$ cat config.mk
export PLATFORM = ihp-sg13g2
export DESIGN_NAME = div_iter_ctrl
export DESIGN_NICKNAME = d
export VERILOG_FILES = /design/src/rtl/div_iter_ctrl.sv
export SDC_FILE = /design/constraint.sdc
export NUM_CORES = 1
export LEC_CHECK = 0
export BUFFER_PORTS_ARGS = -buffer_cell sg13g2_buf_2
export CAP_MARGIN = 0
export CORE_MARGIN = 20
export CORE_UTILIZATION = 38
export CTS_BUF_LIST = sg13g2_buf_2 sg13g2_buf_4 sg13g2_buf_8
export DETAILED_ROUTE_END_ITERATION = 8
export PLACE_DENSITY = 0.53
export SLEW_MARGIN = 10
export SYNTH_ARGS = -nofsm -noshare
export SYNTH_HDL_FRONTEND = slang
export SYNTH_SLANG_ARGS = --single-unit
$ cat constraint.sdc
create_clock -name clk -period 3.49 [get_ports clk]
set_clock_uncertainty 0.05 [all_clocks]
set_input_delay 0.349 -clock clk [delete_from_list [all_inputs] [get_ports clk]]
set_output_delay 0.349 -clock clk [all_outputs]
set_load 0.05 [all_outputs]
$ cat src/rtl/div_iter_ctrl.sv
// Iterative restoring divider with its sequencer for the execute stage.
// Handles signed and unsigned divide. It accepts one operation at a time and
// stalls the requester while it runs. Quotient and remainder go to LO and HI.
//
// state  | meaning
// -------+-----------------------------------------------------------------
// IDLE   | waiting for start; operands are latched on accept
// BUSY   | one restoring shift/subtract step per cycle, ITER steps in total
// DONE   | results registered; ready pulses for this single cycle
//
// ITER must equal WIDTH: each step retires exactly one quotient bit.
module div_iter_ctrl #(
  parameter int WIDTH = 32,
  parameter int ITER  = 32
) (
  input  logic             clk,
  input  logic             resetn,
  input  logic             start,
  input  logic             is_signed,
  input  logic [WIDTH-1:0] dividend,
  input  logic [WIDTH-1:0] divisor,
  input  logic             flush,
  output logic             busy,
  output logic             ready,
  output logic [WIDTH-1:0] quotient,
  output logic [WIDTH-1:0] remainder,
  output logic             stall
);

  localparam int CW = $clog2(ITER);
  localparam logic [CW-1:0] LAST = CW'(ITER - 1);

  typedef enum logic [1:0] {
    S_IDLE = 2'd0,
    S_BUSY = 2'd1,
    S_DONE = 2'd2
  } state_t;

  state_t           state_q, state_d;
  logic [CW-1:0]    cnt_q, cnt_d;
  logic [WIDTH-1:0] prem_q, prem_d;     // partial remainder
  logic [WIDTH-1:0] dvd_q, dvd_d;       // dividend bits shifting out, quotient bits shifting in
  logic [WIDTH-1:0] dvs_q, dvs_d;       // divisor magnitude
  logic             neg_quot_q, neg_quot_d;
  logic             neg_rem_q, neg_rem_d;
  logic [WIDTH-1:0] quot_q, quot_d;
  logic [WIDTH-1:0] rem_q, rem_d;

  logic [WIDTH-1:0] dvd_mag, dvs_mag;
  logic [WIDTH:0]   shifted, diff;
  logic             q_bit;
  logic [WIDTH-1:0] step_rem, step_quo;

  // Operand magnitudes, and one restoring step on a WIDTH+1-bit difference
  always_comb begin
    dvd_mag  = (is_signed && dividend[WIDTH-1]) ? -dividend : dividend;
    dvs_mag  = (is_signed && divisor[WIDTH-1])  ? -divisor  : divisor;
    shifted  = {prem_q, dvd_q[WIDTH-1]};
    diff     = shifted - {1'b0, dvs_q};
    q_bit    = ~diff[WIDTH];
    step_rem = q_bit ? diff[WIDTH-1:0] : shifted[WIDTH-1:0];
    step_quo = {dvd_q[WIDTH-2:0], q_bit};
  end

  // Next-state, datapath updates and result write on entry to DONE
  always_comb begin
    state_d    = state_q;
    cnt_d      = cnt_q;
    prem_d     = prem_q;
    dvd_d      = dvd_q;
    dvs_d      = dvs_q;
    neg_quot_d = neg_quot_q;
    neg_rem_d  = neg_rem_q;
    quot_d     = quot_q;
    rem_d      = rem_q;
    case (state_q)
      S_IDLE: begin
        if (start && !flush) begin
          prem_d     = '0;
          dvd_d      = dvd_mag;
          dvs_d      = dvs_mag;
          neg_quot_d = is_signed & (dividend[WIDTH-1] ^ divisor[WIDTH-1]);
          neg_rem_d  = is_signed & dividend[WIDTH-1];
          cnt_d      = '0;
          if (divisor == '0) begin
            // Divide-by-zero skips the iterations; the remainder is the raw dividend
            quot_d  = '1;
            rem_d   = dividend;
            state_d = S_DONE;
          end else begin
            state_d = S_BUSY;
          end
        end
      end
      S_BUSY: begin
        if (flush) begin
          state_d = S_IDLE;
        end else begin
          prem_d = step_rem;
          dvd_d  = step_quo;
          cnt_d  = cnt_q + 1'b1;
          if (cnt_q == LAST) begin
            quot_d  = neg_quot_q ? -step_quo : step_quo;
            rem_d   = neg_rem_q  ? -step_rem : step_rem;
            state_d = S_DONE;
          end
        end
      end
      S_DONE: begin
        // A start held in this cycle belongs to the next instruction and is taken in IDLE
        state_d = S_IDLE;
      end
      default: state_d = S_IDLE;
    endcase
  end

  // State and datapath registers
  always_ff @(posedge clk or negedge resetn) begin
    if (!resetn) begin
      state_q    <= S_IDLE;
      cnt_q      <= '0;
      prem_q     <= '0;
      dvd_q      <= '0;
      dvs_q      <= '0;
      neg_quot_q <= 1'b0;
      neg_rem_q  <= 1'b0;
      quot_q     <= '0;
      rem_q      <= '0;
    end else begin
      state_q    <= state_d;
      cnt_q      <= cnt_d;
      prem_q     <= prem_d;
      dvd_q      <= dvd_d;
      dvs_q      <= dvs_d;
      neg_quot_q <= neg_quot_d;
      neg_rem_q  <= neg_rem_d;
      quot_q     <= quot_d;
      rem_q      <= rem_d;
    end
  end

  // Status and result outputs
  always_comb begin
    busy      = (state_q == S_BUSY);
    ready     = (state_q == S_DONE);
    stall     = start & ~ready;
    quotient  = quot_q;
    remainder = rem_q;
  end

endmodule

==> results of run 1 <==
state kept, by name (all words and copies together), names as in the netlist:
name and cells:
state_q 2, dvs_q 32, quotient 32, cnt_q 5, neg_quot_q 1, remainder 32
dvd_q 32, prem_q 32, neg_rem_q 1
layer usage:
layer / global-route usage / part of all wire
Metal2: 0.210 / 0.51
Metal3: 0.143 / 0.46
Metal4: 0.00179 / 0.031
Metal5: 0 / 0.00083
worst max-delay path, stage by stage (launching register included):
cell and delay [ns]:
sg13g2_dfrbpq_1 0.23, sg13g2_nand2b_1 0.10, sg13g2_nand4_1 0.20, sg13g2_nor4_2 0.19, sg13g2_nand4_1 0.13, sg13g2_buf_2 0.11
sg13g2_nor3_2 0.10, sg13g2_a221oi_1 0.12, sg13g2_buf_2 0.12, sg13g2_and3_2 0.12, sg13g2_buf_8 0.08, sg13g2_or4_1 0.17
sg13g2_a221oi_1 0.25, sg13g2_nand4_1 0.23, sg13g2_buf_4 0.13, sg13g2_nor4_2 0.19, sg13g2_nand3_1 0.21, sg13g2_nor4_2 0.23
sg13g2_a21oi_1 0.12, sg13g2_xor2_1 0.12, sg13g2_a22oi_1 0.09
layout by cell type, fill, tap and decap left out, types with 75 or more instances in the layout:
cell,synthesis,final
sg13g2_xnor2_1,110,110
sg13g2_inv_1,85,94
sg13g2_nor2_1,147,147
sg13g2_o21ai_1,220,220
sg13g2_buf_1,144,261
sg13g2_xor2_1,75,75
sg13g2_buf_2,49,151
sg13g2_a21oi_1,121,120
sg13g2_dfrbpq_1,169,166
sg13g2_nand2_1,221,220
layout make-up:
cell class | instances | area (um^2)
Clock buffer | 49 | 1160
Clock inverter | 9 | 49.0
Fill cell | 4056 | 36400
Inverter | 87 | 481
Multi-Input combinational cell | 1347 | 13600
Sequential cell | 169 | 8280
Timing Repair Buffer | 418 | 3370
metrics by stage:
step                std cells  setup WS [ns]  hold WS (ns)  total power (uW)
global route             2079        -0.0990         0.157             10400
detailed placement       2006         0.0340         0.225              8020
finish                   2079         0.0736         0.196              9790
floorplan                1838          0.517         0.220              6930
global placement         2006         0.0554         0.226              7990
CTS                      2064       0.000666         0.167              9710
repair_timing:
item                                    4_1_cts  5_1_grt
gates resized for setup                       0       15
setup buffers                                 0       15
endpoints found under the setup margin        0       16
path summary, 6_finish.rpt:
path,endpoint,slack (ns),depth (start not counted)
setup / recovery,remainder[30],0.07,20
hold / removal,dvs_q[22],0.20,3
setup reg to reg,remainder[30],0.07,20
hold reg to reg,remainder[3],0.23,2
max in group asynchronous,remainder[30],2.24,4
min in group asynchronous,dvd_q[14],0.29,1
power by group through the flow:
stage / clock (uW) / sequential (uW) / combinational, uW
floorplan: 0 / 3300 / 3640
global placement: 0 / 3460 / 4530
detailed placement: 0 / 3450 / 4570
CTS: 1690 / 3430 / 4580
global route: 1780 / 3480 / 5180
finish: 1680 / 3430 / 4680
cells by family (layout without fill, tap and decap cells):
kind of cell / after synthesis / count (layout) / synth area share
and+or+nand+nor: 700 / 700 / 0.252
AOI/OAI and AO/OA: 446 / 446 / 0.179
buffers and inverters: 322 / 563 / 0.111
xor gates and xnor gates: 185 / 185 / 0.109
DFF: 169 / 169 / 0.337
muxes: 16 / 16 / 0.0118
==> metrics.txt, run 1 <==
slew at the pin closest to its max-slew limit around 0.4 ns; maximum root-to-sink buffer count 3; Distinct cells, synth 39; number of global-route vias before repair 12.9k; Worst EP arrival approximately 3.6 ns; result of the run finished with violations; max-fanout violation count 1; clock-pin slew reported for the worst setup and hold paths after clock tree synthesis approximately 0.03 ns; ratio of routed vias to standard cells 6.20; grt total ovfl 0; Placement Rows 66; routed length on Metal2 29,800 um; reported max-cap violation count 0; final core occ 0.425; hold buffer count at CTS 0; violations in the final reports max-fanout violations; Routed wire per std cell roughly 28 um; internal cell power 6100 uW; number of I/O port buffers 135; post-route minimum period 3.42 ns; CTS tree done; placer congestion estimate approximately 0.51; worst min path class in2reg; pin count of the biggest net entering global routing 17; ANT nets after route 0; tap cells 0; most area-hungry cell type in the Yosys netlist sg13g2_dfrbpq_1; standard cell area after detailed placement 0.0256 mm^2; initial drt markers 734; Top Ports 136; required time at the worst-slack endpoint 3.63 ns; drt drc 0; Worst Path Class, Setup reg2reg; final design instance area without fill 0.0270 mm^2; endpoint class of the critical path flip-flop; total count of hold-check failures in the final report 0; leakage power summed over all cells 2.39 uW; Main synth FF type sg13g2_dfrbpq_1; fin nets 2,141; switching power share of the total 0.377; peak clock frequency supported by timing 293 MHz; die area 0.0866 mm^2; overall fraction of global-route tracks in use 0.0870; Synth-to-Final Area Change 9.72%; DR vias roughly 13k; fraction of synthesized cell area taken by the top area cell type 0.337; maximum level of the CTS H-tree 5; Max transition margin 0.836; Metal3 layer wire length in the routed design approximately 27,000 um; largest voltage drop on the vdd net 9.33 mV; relative contribution of combinational cells to total power 0.478; sequential fraction of the synthesis area 0.337; count of pins over their slew limit 0; number of buffers inserted during clock tree synthesis 49; biggest fanout along the worst timing path 5; total half-perimeter wirelength after legalization and detailed placement around 48,000 um; post-route clock period utilization 0.979; share of final-layout standard cells stronger than drive strength 1 0.116; starting density of the core 0.388; wire length of the first global-routing pass 88,000 um; sequential share of power 0.351; number of warnings issued by yosys 1; number of instances in the synthesized netlist 1,838; category of the worst setup path launch point flip-flop; core region area 0.0633 mm^2; sum of negative setup slack 0 ns; startpoint of the tightest hold check path divisor[22]; clock tree sinks 169; antenna diode instance count 0; number of nets in the synthesized netlist approximately 1.9k; antenna violations before repair 0; Initial DRT Pass Iterations 4; average cell area after synthesis 13.4 um^2; Root Driver sg13g2_buf_8; startpoint of the most critical register-to-register path dvs_q[16]; insertion delay to the later sink of the worst-skew pair approximately 0.32 ns; Setup crit start dvs_q[16]; most common cell in the netlist sg13g2_nand2_1; share of power burned in the clock network 0.171; chip height ~300 um; switching power 3690 uW; DRT Wirelength 58,100 um; Metal4 Wirelength 1800 um; power per unit of standard cell area 363 mW/mm^2; area of the mapped netlist 0.0246 mm^2; die span in x 294 um; synth cell count leaders sg13g2_nand2_1, sg13g2_o21ai_1, sg13g2_dfrbpq_1; synthesized flop and latch total 169; RSZ-0062 raised after global routing true; Finish-stage setup viols 0; cell types occupying the most area after synthesis sg13g2_dfrbpq_1, sg13g2_o21ai_1, sg13g2_nand2_1
No activity file was read; power rests on OpenSTA's default activity.
==> inputs of run 2 (changes only) <==
--- a/config.mk
+++ b/config.mk
@@ -5,13 +5,14 @@
 export SDC_FILE = /design/constraint.sdc
 export NUM_CORES = 1
 export LEC_CHECK = 0
+export ABC_AREA = 1
 export BUFFER_PORTS_ARGS = -buffer_cell sg13g2_buf_2
 export CAP_MARGIN = 0
 export CORE_MARGIN = 20
 export CORE_UTILIZATION = 38
 export CTS_BUF_LIST = sg13g2_buf_2 sg13g2_buf_4 sg13g2_buf_8
 export DETAILED_ROUTE_END_ITERATION = 8
-export PLACE_DENSITY = 0.53
+export PLACE_DENSITY = 0.54
 export SLEW_MARGIN = 10
 export SYNTH_ARGS = -nofsm -noshare
 export SYNTH_HDL_FRONTEND = slang
==> metrics.txt, run 2 <==
die area 0.0745 mm^2 (-14%); most common cell in the netlist sg13g2_nor2_1; total count of hold-check failures in the final report 0 (unchanged); number of I/O port buffers 135 (unchanged); die span in x 273 um (-7.2%); most common cell after layout, fill and taps aside sg13g2_buf_1; cell types occupying the most area after synthesis sg13g2_dfrbpq_1, sg13g2_nor2_1, sg13g2_nand2_1; drt drc 0 (unchanged); slew at the pin closest to its max-slew limit 0.457 ns (+0.0448 ns); hold buffer count at CTS 0 (unchanged); slack of the worst reg-to-reg path -0.73 ns (-0.80 ns); tap cells 0 (unchanged); commonest non-fill, non-tap cells in the layout sg13g2_buf_1, sg13g2_inv_1, sg13g2_nand2_1, sg13g2_buf_2, sg13g2_dfrbpq_1; maximum root-to-sink buffer count 3 (unchanged); startpoint of the most critical register-to-register path dvs_q[1]; overall fraction of global-route tracks in use 0.104 (+0.0172); Top Ports 136 (unchanged); synthesized flop and latch total 169 (unchanged); starting density of the core 0.391 (+0.00307); area of the mapped netlist 0.0206 mm^2 (-16%); grt total ovfl 0 (unchanged); pin count of the biggest net entering global routing 17 (unchanged); number of global-route vias before repair 13.6k (+5.0%); most area-hungry cell type in the Yosys netlist sg13g2_dfrbpq_1; final design instance area without fill 0.0296 mm^2 (+9.9%); peak clock frequency supported by timing 232 MHz (-21%); ANT nets after route 0 (unchanged); post-layout power 8890 uW (-9.1%); max-fanout violation count 1 (unchanged); Finish-stage setup viols 73 (+73); final core occ 0.561 (+0.136); CP max stage cell sg13g2_nand3b_1; sequential fraction of the synthesis area 0.401 (+0.0642); placer congestion estimate 0.508 (-0.12%); insertion delay to the later sink of the worst-skew pair 0.31 ns (about the same); CP peak stage delay 0.14 ns (-0.11 ns); initial drt markers 730 (-0.54%); category of the worst setup path launch point input port; result of the run finished with violations; standard cell area after detailed placement 0.0243 mm^2 (-4.8%); DR vias 13.6k (+5.9%); Routed wire per std cell 25.0 um (-10%); biggest fanout along the worst timing path 2 (-3); Critical R2R Capture quotient[29]; Metal4 Wirelength 3650 um (+100%); clock tree sinks 169 (unchanged); maximum level of the CTS H-tree 5 (unchanged); antenna diode instance count 0 (unchanged); post-route minimum period 4.30 ns (+0.888 ns); average cell area after synthesis 12.6 um^2 (-5.7%); Synth-to-Final Area Change 43.6%; Root Driver sg13g2_buf_8; Metal3 layer wire length in the routed design 25,500 um (-3.9%); dominant cell type by count on the critical path sg13g2_buf_1; Distinct cells, synth 29 (-26%); Initial DRT Pass Iterations 4 (unchanged); reported max-cap violation count 0 (unchanged); clock-pin slew reported for the worst setup and hold paths after clock tree synthesis 0.03 ns (about the same); leakage power summed over all cells 1.63 uW (-32%); chip height 273 um (-7.2%); power per unit of standard cell area 300 mW/mm^2 (-17%); count of pins over their slew limit 0 (unchanged); DRT Wirelength 60,700 um (+4.4%); total half-perimeter wirelength after legalization and detailed placement 44,000 um (-7.8%); number of warnings issued by yosys 1 (unchanged); Worst EP arrival 4.44 ns (+0.89 ns); Placement Rows 60 (-9.1%); wire length of the first global-routing pass 90,800 um (+3.2%); endpoint class of the critical path flip-flop; number of cells traversed by the worst register-to-register path 43 (+110%); Setup crit start divisor[1]; post-route clock period utilization 1.23 (+0.255); fin nets 2,487 (+16%); min setup slack post-route -0.815 ns (-0.888 ns); required time at the worst-slack endpoint 3.62 ns (about the same); number of nets in the synthesized netlist 1,706 (-11%); Filler cells 3,070 (-24%); core region area 0.0528 mm^2 (-17%); Worst Path Class, Setup in2reg; ratio of routed vias to standard cells 5.63 (-9.2%); antenna violations before repair 0 (unchanged); hold slack 0.209 ns (+0.0130 ns); violations in the final reports max-fanout violations, negative setup slack; largest voltage drop on the vdd net 11.0 mV (+18%); share of final-layout standard cells stronger than drive strength 1 0.210 (+0.0944); synth cell count leaders sg13g2_nor2_1, sg13g2_nand2_1, sg13g2_inv_1; CTS tree done; number of buffers inserted during clock tree synthesis 49 (unchanged); Main synth FF type sg13g2_dfrbpq_1; Max transition margin 0.818 (-0.0179); number of instances in the synthesized netlist 1,637 (-11%); worst min path class in2reg; routed length on Metal2 31,500 um (+6.0%); capturing instance or port of the critical path dvs_q[15]; fraction of synthesized cell area taken by the top area cell type 0.401 (+0.0642); RSZ-0062 raised after global routing true
## run 2: cell types whose count changed after synthesis, sizes merged, moves of 19 or more
cell    previous run  this run
buf              235        77
inv               87       221
nor2             147       238
xor2              75        17
o21ai            220       165
xnor2            110        57
nand3             42        86
a21o              47        13
nor4              33         1
nand2            222       248
nand2b            56        30
or2               21         1
a21oi            122       141
## run 2: worst min-delay path by stage
| stage | cells after the start | endpoint | start |
|---|---|---|---|
| CTS | 3 | dvs_q[31] | divisor[31] |
| global route | 3 | dvs_q[7] | divisor[7] |
| finish | 3 | dvs_q[31] | divisor[31] |
| detailed placement | 2 | cnt_q[4] | cnt_q[4] |
| global placement | 2 | cnt_q[4] | cnt_q[4] |
| floorplan | 2 | cnt_q[4] | cnt_q[4] |
## run 2: area by class of cell
class / instances / area [um^2] / share of cell area
Multi-Input combinational cell: 1170 / 11300 / 0.383
Sequential cell: 169 / 8280 / 0.280
Timing Repair Buffer: 807 / 7530 / 0.254
Inverter: 221 / 1270 / 0.0428
Clock buffer: 49 / 1160 / 0.0390
Clock inverter: 9 / 49.0 / 0.00165
## run 2: routing by layer
metal	vias to the layer above	share of wire	GRT usage
Metal1	7015	-	-
Metal2	6198	0.52	0.258
Metal3	431	0.42	0.160
Metal4	4	0.060	0.00951
Metal5	-	0.00044	0
## run 2: worst max-delay path, delay by kind of cell
| family | cells | cell delay, ns |
|---|---|---|
| AO/OA/AOI/OAI | 1 | 0.07 |
| buffers and inverters | 41 | 2.84 |
| XOR/XNOR | 1 | 0.11 |
| AND/OR/NAND/NOR | 11 | 1.05 |
## run 2: metrics by stage
stage / TNS [ns] / worst slack (ns) / cells
floorplan: -4.63 / -0.366 / 1637
CTS: -19.17 / -0.594 / 2410
global route: -56.06 / -1.16 / 2425
detailed placement: -45.90 / -0.845 / 2082
global placement: -39.87 / -0.722 / 2080
finish: -26.55 / -0.815 / 2425
## run 2: cells by family (layout without fill, tap and decap cells)
family,after synthesis,after routing,share of synthesized area
AO/OA/AOI/OAI,365,365,0.169
XOR/XNOR,74,74,0.0521
buffers and inverters,298,1086,0.0874
flip-flops,169,169,0.401
multiplexers,8,8,0.00703
AND/OR/NAND/NOR,723,723,0.284
## run 2: power by group
part           switching, uW  internal (uW)
clock                    634           1040
sequential               331           3510
combinational           2060           1310
total                   3030           5860
## run 2: repair_timing
| item | 4_1_cts | 5_1_grt |
|---|---|---|
| endpoints found under the hold margin | 0 | 0 |
| pin swaps | 38 | 94 |
| endpoints found under the setup margin | 77 | 103 |
| setup buffers | 291 | 151 |
| resized for setup | 112 | 238 |
==> inputs of run 3 (changes only) <==
--- a/config.mk
+++ b/config.mk
@@ -13,6 +13,7 @@
 export CTS_BUF_LIST = sg13g2_buf_2 sg13g2_buf_4 sg13g2_buf_8
 export DETAILED_ROUTE_END_ITERATION = 8
 export PLACE_DENSITY = 0.54
+export REMOVE_ABC_BUFFERS = 1
 export SLEW_MARGIN = 10
 export SYNTH_ARGS = -nofsm -noshare
 export SYNTH_HDL_FRONTEND = slang
==> metrics.txt, run 3 (synthesized netlist as in run 2, its figures left out) <==
DR vias 12.6k (-7.8%); startpoint of the most critical register-to-register path dvs_q[1]; min setup slack post-route -0.674 ns (+0.141 ns); sum of negative setup slack -22.44 ns (+4.10 ns); hold slack 0.199 ns (-0.00926 ns); ratio of routed vias to standard cells 5.60 (-0.48%); power per unit of standard cell area 320 mW/mm^2 (+6.6%); DRT Wirelength 53,900 um (-11%); capturing instance or port of the critical path remainder[31]; count of pins over their slew limit 0 (unchanged); CP max stage cell sg13g2_nand4_1; pin count of the biggest net entering global routing 17 (unchanged); grt total ovfl 0 (unchanged); reported max-cap violation count 0 (unchanged); final design instance area without fill 0.0270 mm^2 (-8.9%); commonest non-fill, non-tap cells in the layout sg13g2_buf_1, sg13g2_inv_1, sg13g2_nand2_1, sg13g2_nor2_1; Root Driver sg13g2_buf_8; number of I/O port buffers 135 (unchanged); slack of the worst reg-to-reg path -0.67 ns (+0.06 ns); core region area 0.0528 mm^2 (unchanged); result of the run finished with violations; violations in the final reports max-fanout violations, negative setup slack; tap cells 0 (unchanged); maximum level of the CTS H-tree 5 (unchanged); number of buffers inserted during clock tree synthesis 49 (unchanged); Setup WS pre-CTS -0.700 ns (+0.145 ns); Max transition margin 0.813 (-0.00454); slew at the pin closest to its max-slew limit 0.468 ns (+0.0114 ns); number of global-route vias before repair 12.6k (-7.1%); post-route clock period utilization 1.19 (-0.0403); dominant cell type by count on the critical path sg13g2_nand2_2; clock-pin slew reported for the worst setup and hold paths after clock tree synthesis 0.03 ns (about the same); initial drt markers 653 (-11%); maximum root-to-sink buffer count 3 (unchanged); max-fanout violation count 1 (unchanged); peak clock frequency supported by timing 240 MHz (+3.4%); Placement Rows 60 (unchanged); CP peak stage delay 0.21 ns (+0.07 ns); overall fraction of global-route tracks in use 0.0948 (-0.00938); fin nets 2,309 (-7.2%); RSZ-0062 raised after global routing true; placer congestion estimate 0.493 (-2.9%); total half-perimeter wirelength after legalization and detailed placement 41,900 um (-4.8%); standard cell area after detailed placement 0.0242 mm^2 (-0.56%); die span in x 273 um (unchanged); count of non-filler cells in the finished layout 2,247 (-7.3%); endpoint class of the critical path flip-flop; Worst Path Class, Setup reg2reg; Initial DRT Pass Iterations 5 (+1); post-route minimum period 4.16 ns (-0.141 ns); antenna diode instance count 0 (unchanged); category of the worst setup path launch point flip-flop; number of cells in the design after placement 2,065 (-0.82%); drt drc 0 (unchanged); total count of hold-check failures in the final report 0 (unchanged); Setup crit start dvs_q[1]; leakage power summed over all cells 1.72 uW (+5.6%); startpoint of the tightest hold check path divisor[31]; number of cells traversed by the worst register-to-register path 42 (-2.3%); Critical R2R Capture remainder[31]; share of final-layout standard cells stronger than drive strength 1 0.167 (-0.0434); required time at the worst-slack endpoint 3.62 ns (about the same); clock tree sinks 169 (unchanged); chip height 273 um (unchanged); Top Ports 136 (unchanged); hold buffer count at CTS 0 (unchanged); antenna violations before repair 0 (unchanged); starting density of the core 0.391 (unchanged); worst min path class in2reg; wire length of the first global-routing pass 82,100 um (-9.6%); Synth-to-Final Area Change 30.7%; biggest fanout along the worst timing path 8 (+6); Worst EP arrival 4.30 ns (-0.14 ns); Routed wire per std cell 24.0 um (-4.2%); CTS tree done; largest voltage drop on the vdd net 7.00 mV (-36%); Finish-stage setup viols 56 (-23%); die area 0.0745 mm^2 (unchanged); Filler cells 3,313 (+7.9%); most common cell after layout, fill and taps aside sg13g2_buf_1; insertion delay to the later sink of the worst-skew pair 0.31 ns (about the same); ANT nets after route 0 (unchanged)
[run 3: cell count changes in the layout (fill, tap and decap cells not counted), moves of 11 or more]
cell,previous run,this run
sg13g2_nand2_2,68,37
sg13g2_buf_2,178,167
sg13g2_nor2_1,166,207
sg13g2_buf_8,81,70
sg13g2_nand2_1,180,211
sg13g2_buf_16,21,0
sg13g2_nor2_2,72,31
sg13g2_buf_1,572,434
[run 3: timing repair]
item,4_1_cts,5_1_grt
gates resized for setup,58,98
hold endpoints to repair,0,0
endpoints found under the setup margin,66,87
setup buffers,147,104
pin swaps,21,44
[run 3: through the flow]
step / util / power [uW]
final: 0.511 / 8640
after global routing: 0.511 / 9110
after CTS: 0.506 / 8600
after detailed placement: 0.458 / 6710
after global placement: 0.458 / 6700
after floorplan: - / 5630
[run 3: how the worst min path moves through the flow]
stage,to,slack (ns),cells past startpoint
finish,dvs_q[31],0.20,3
global placement,cnt_q[4],0.22,2
CTS,dvs_q[31],0.17,3
floorplan,cnt_q[4],0.21,2
detailed placement,quotient[21],0.23,2
global route,dvs_q[22],0.18,3
[run 3: final cells by class]
type | instances | area (um^2) | share of cell area
inverter | 221 | 1230 | 0.0457
timing repair buffer | 629 | 5260 | 0.195
sequential | 169 | 8280 | 0.307
clock inverter | 9 | 49.0 | 0.00182
clock buffer | 49 | 1160 | 0.0428
multi-input combinational | 1170 | 11000 | 0.408
[run 3: metal layers]
layer	track usage	vias to the layer above	wire length, um
Metal5	0	-	38
Metal2	0.228	5576	27300
Metal1	-	6660	-
Metal3	0.156	343	24300
Metal4	0.00220	6	2260
[run 3: where the power goes]
| part | total (uW) | internal (uW) | switching, uW |
|---|---|---|---|
| Sequential | 3840 | 3510 | 320 |
| Clock | 1670 | 1040 | 628 |
| Combinational | 3140 | 1180 | 1960 |
[run 3: worst max-delay path, delay by kind of cell, from the launching register on]
family	cells	cell delay [ns]
AND/OR/NAND/NOR	35	3.06
AO/OA/AOI/OAI	3	0.37
buffers and inverters	4	0.39
flip-flops	1	0.18
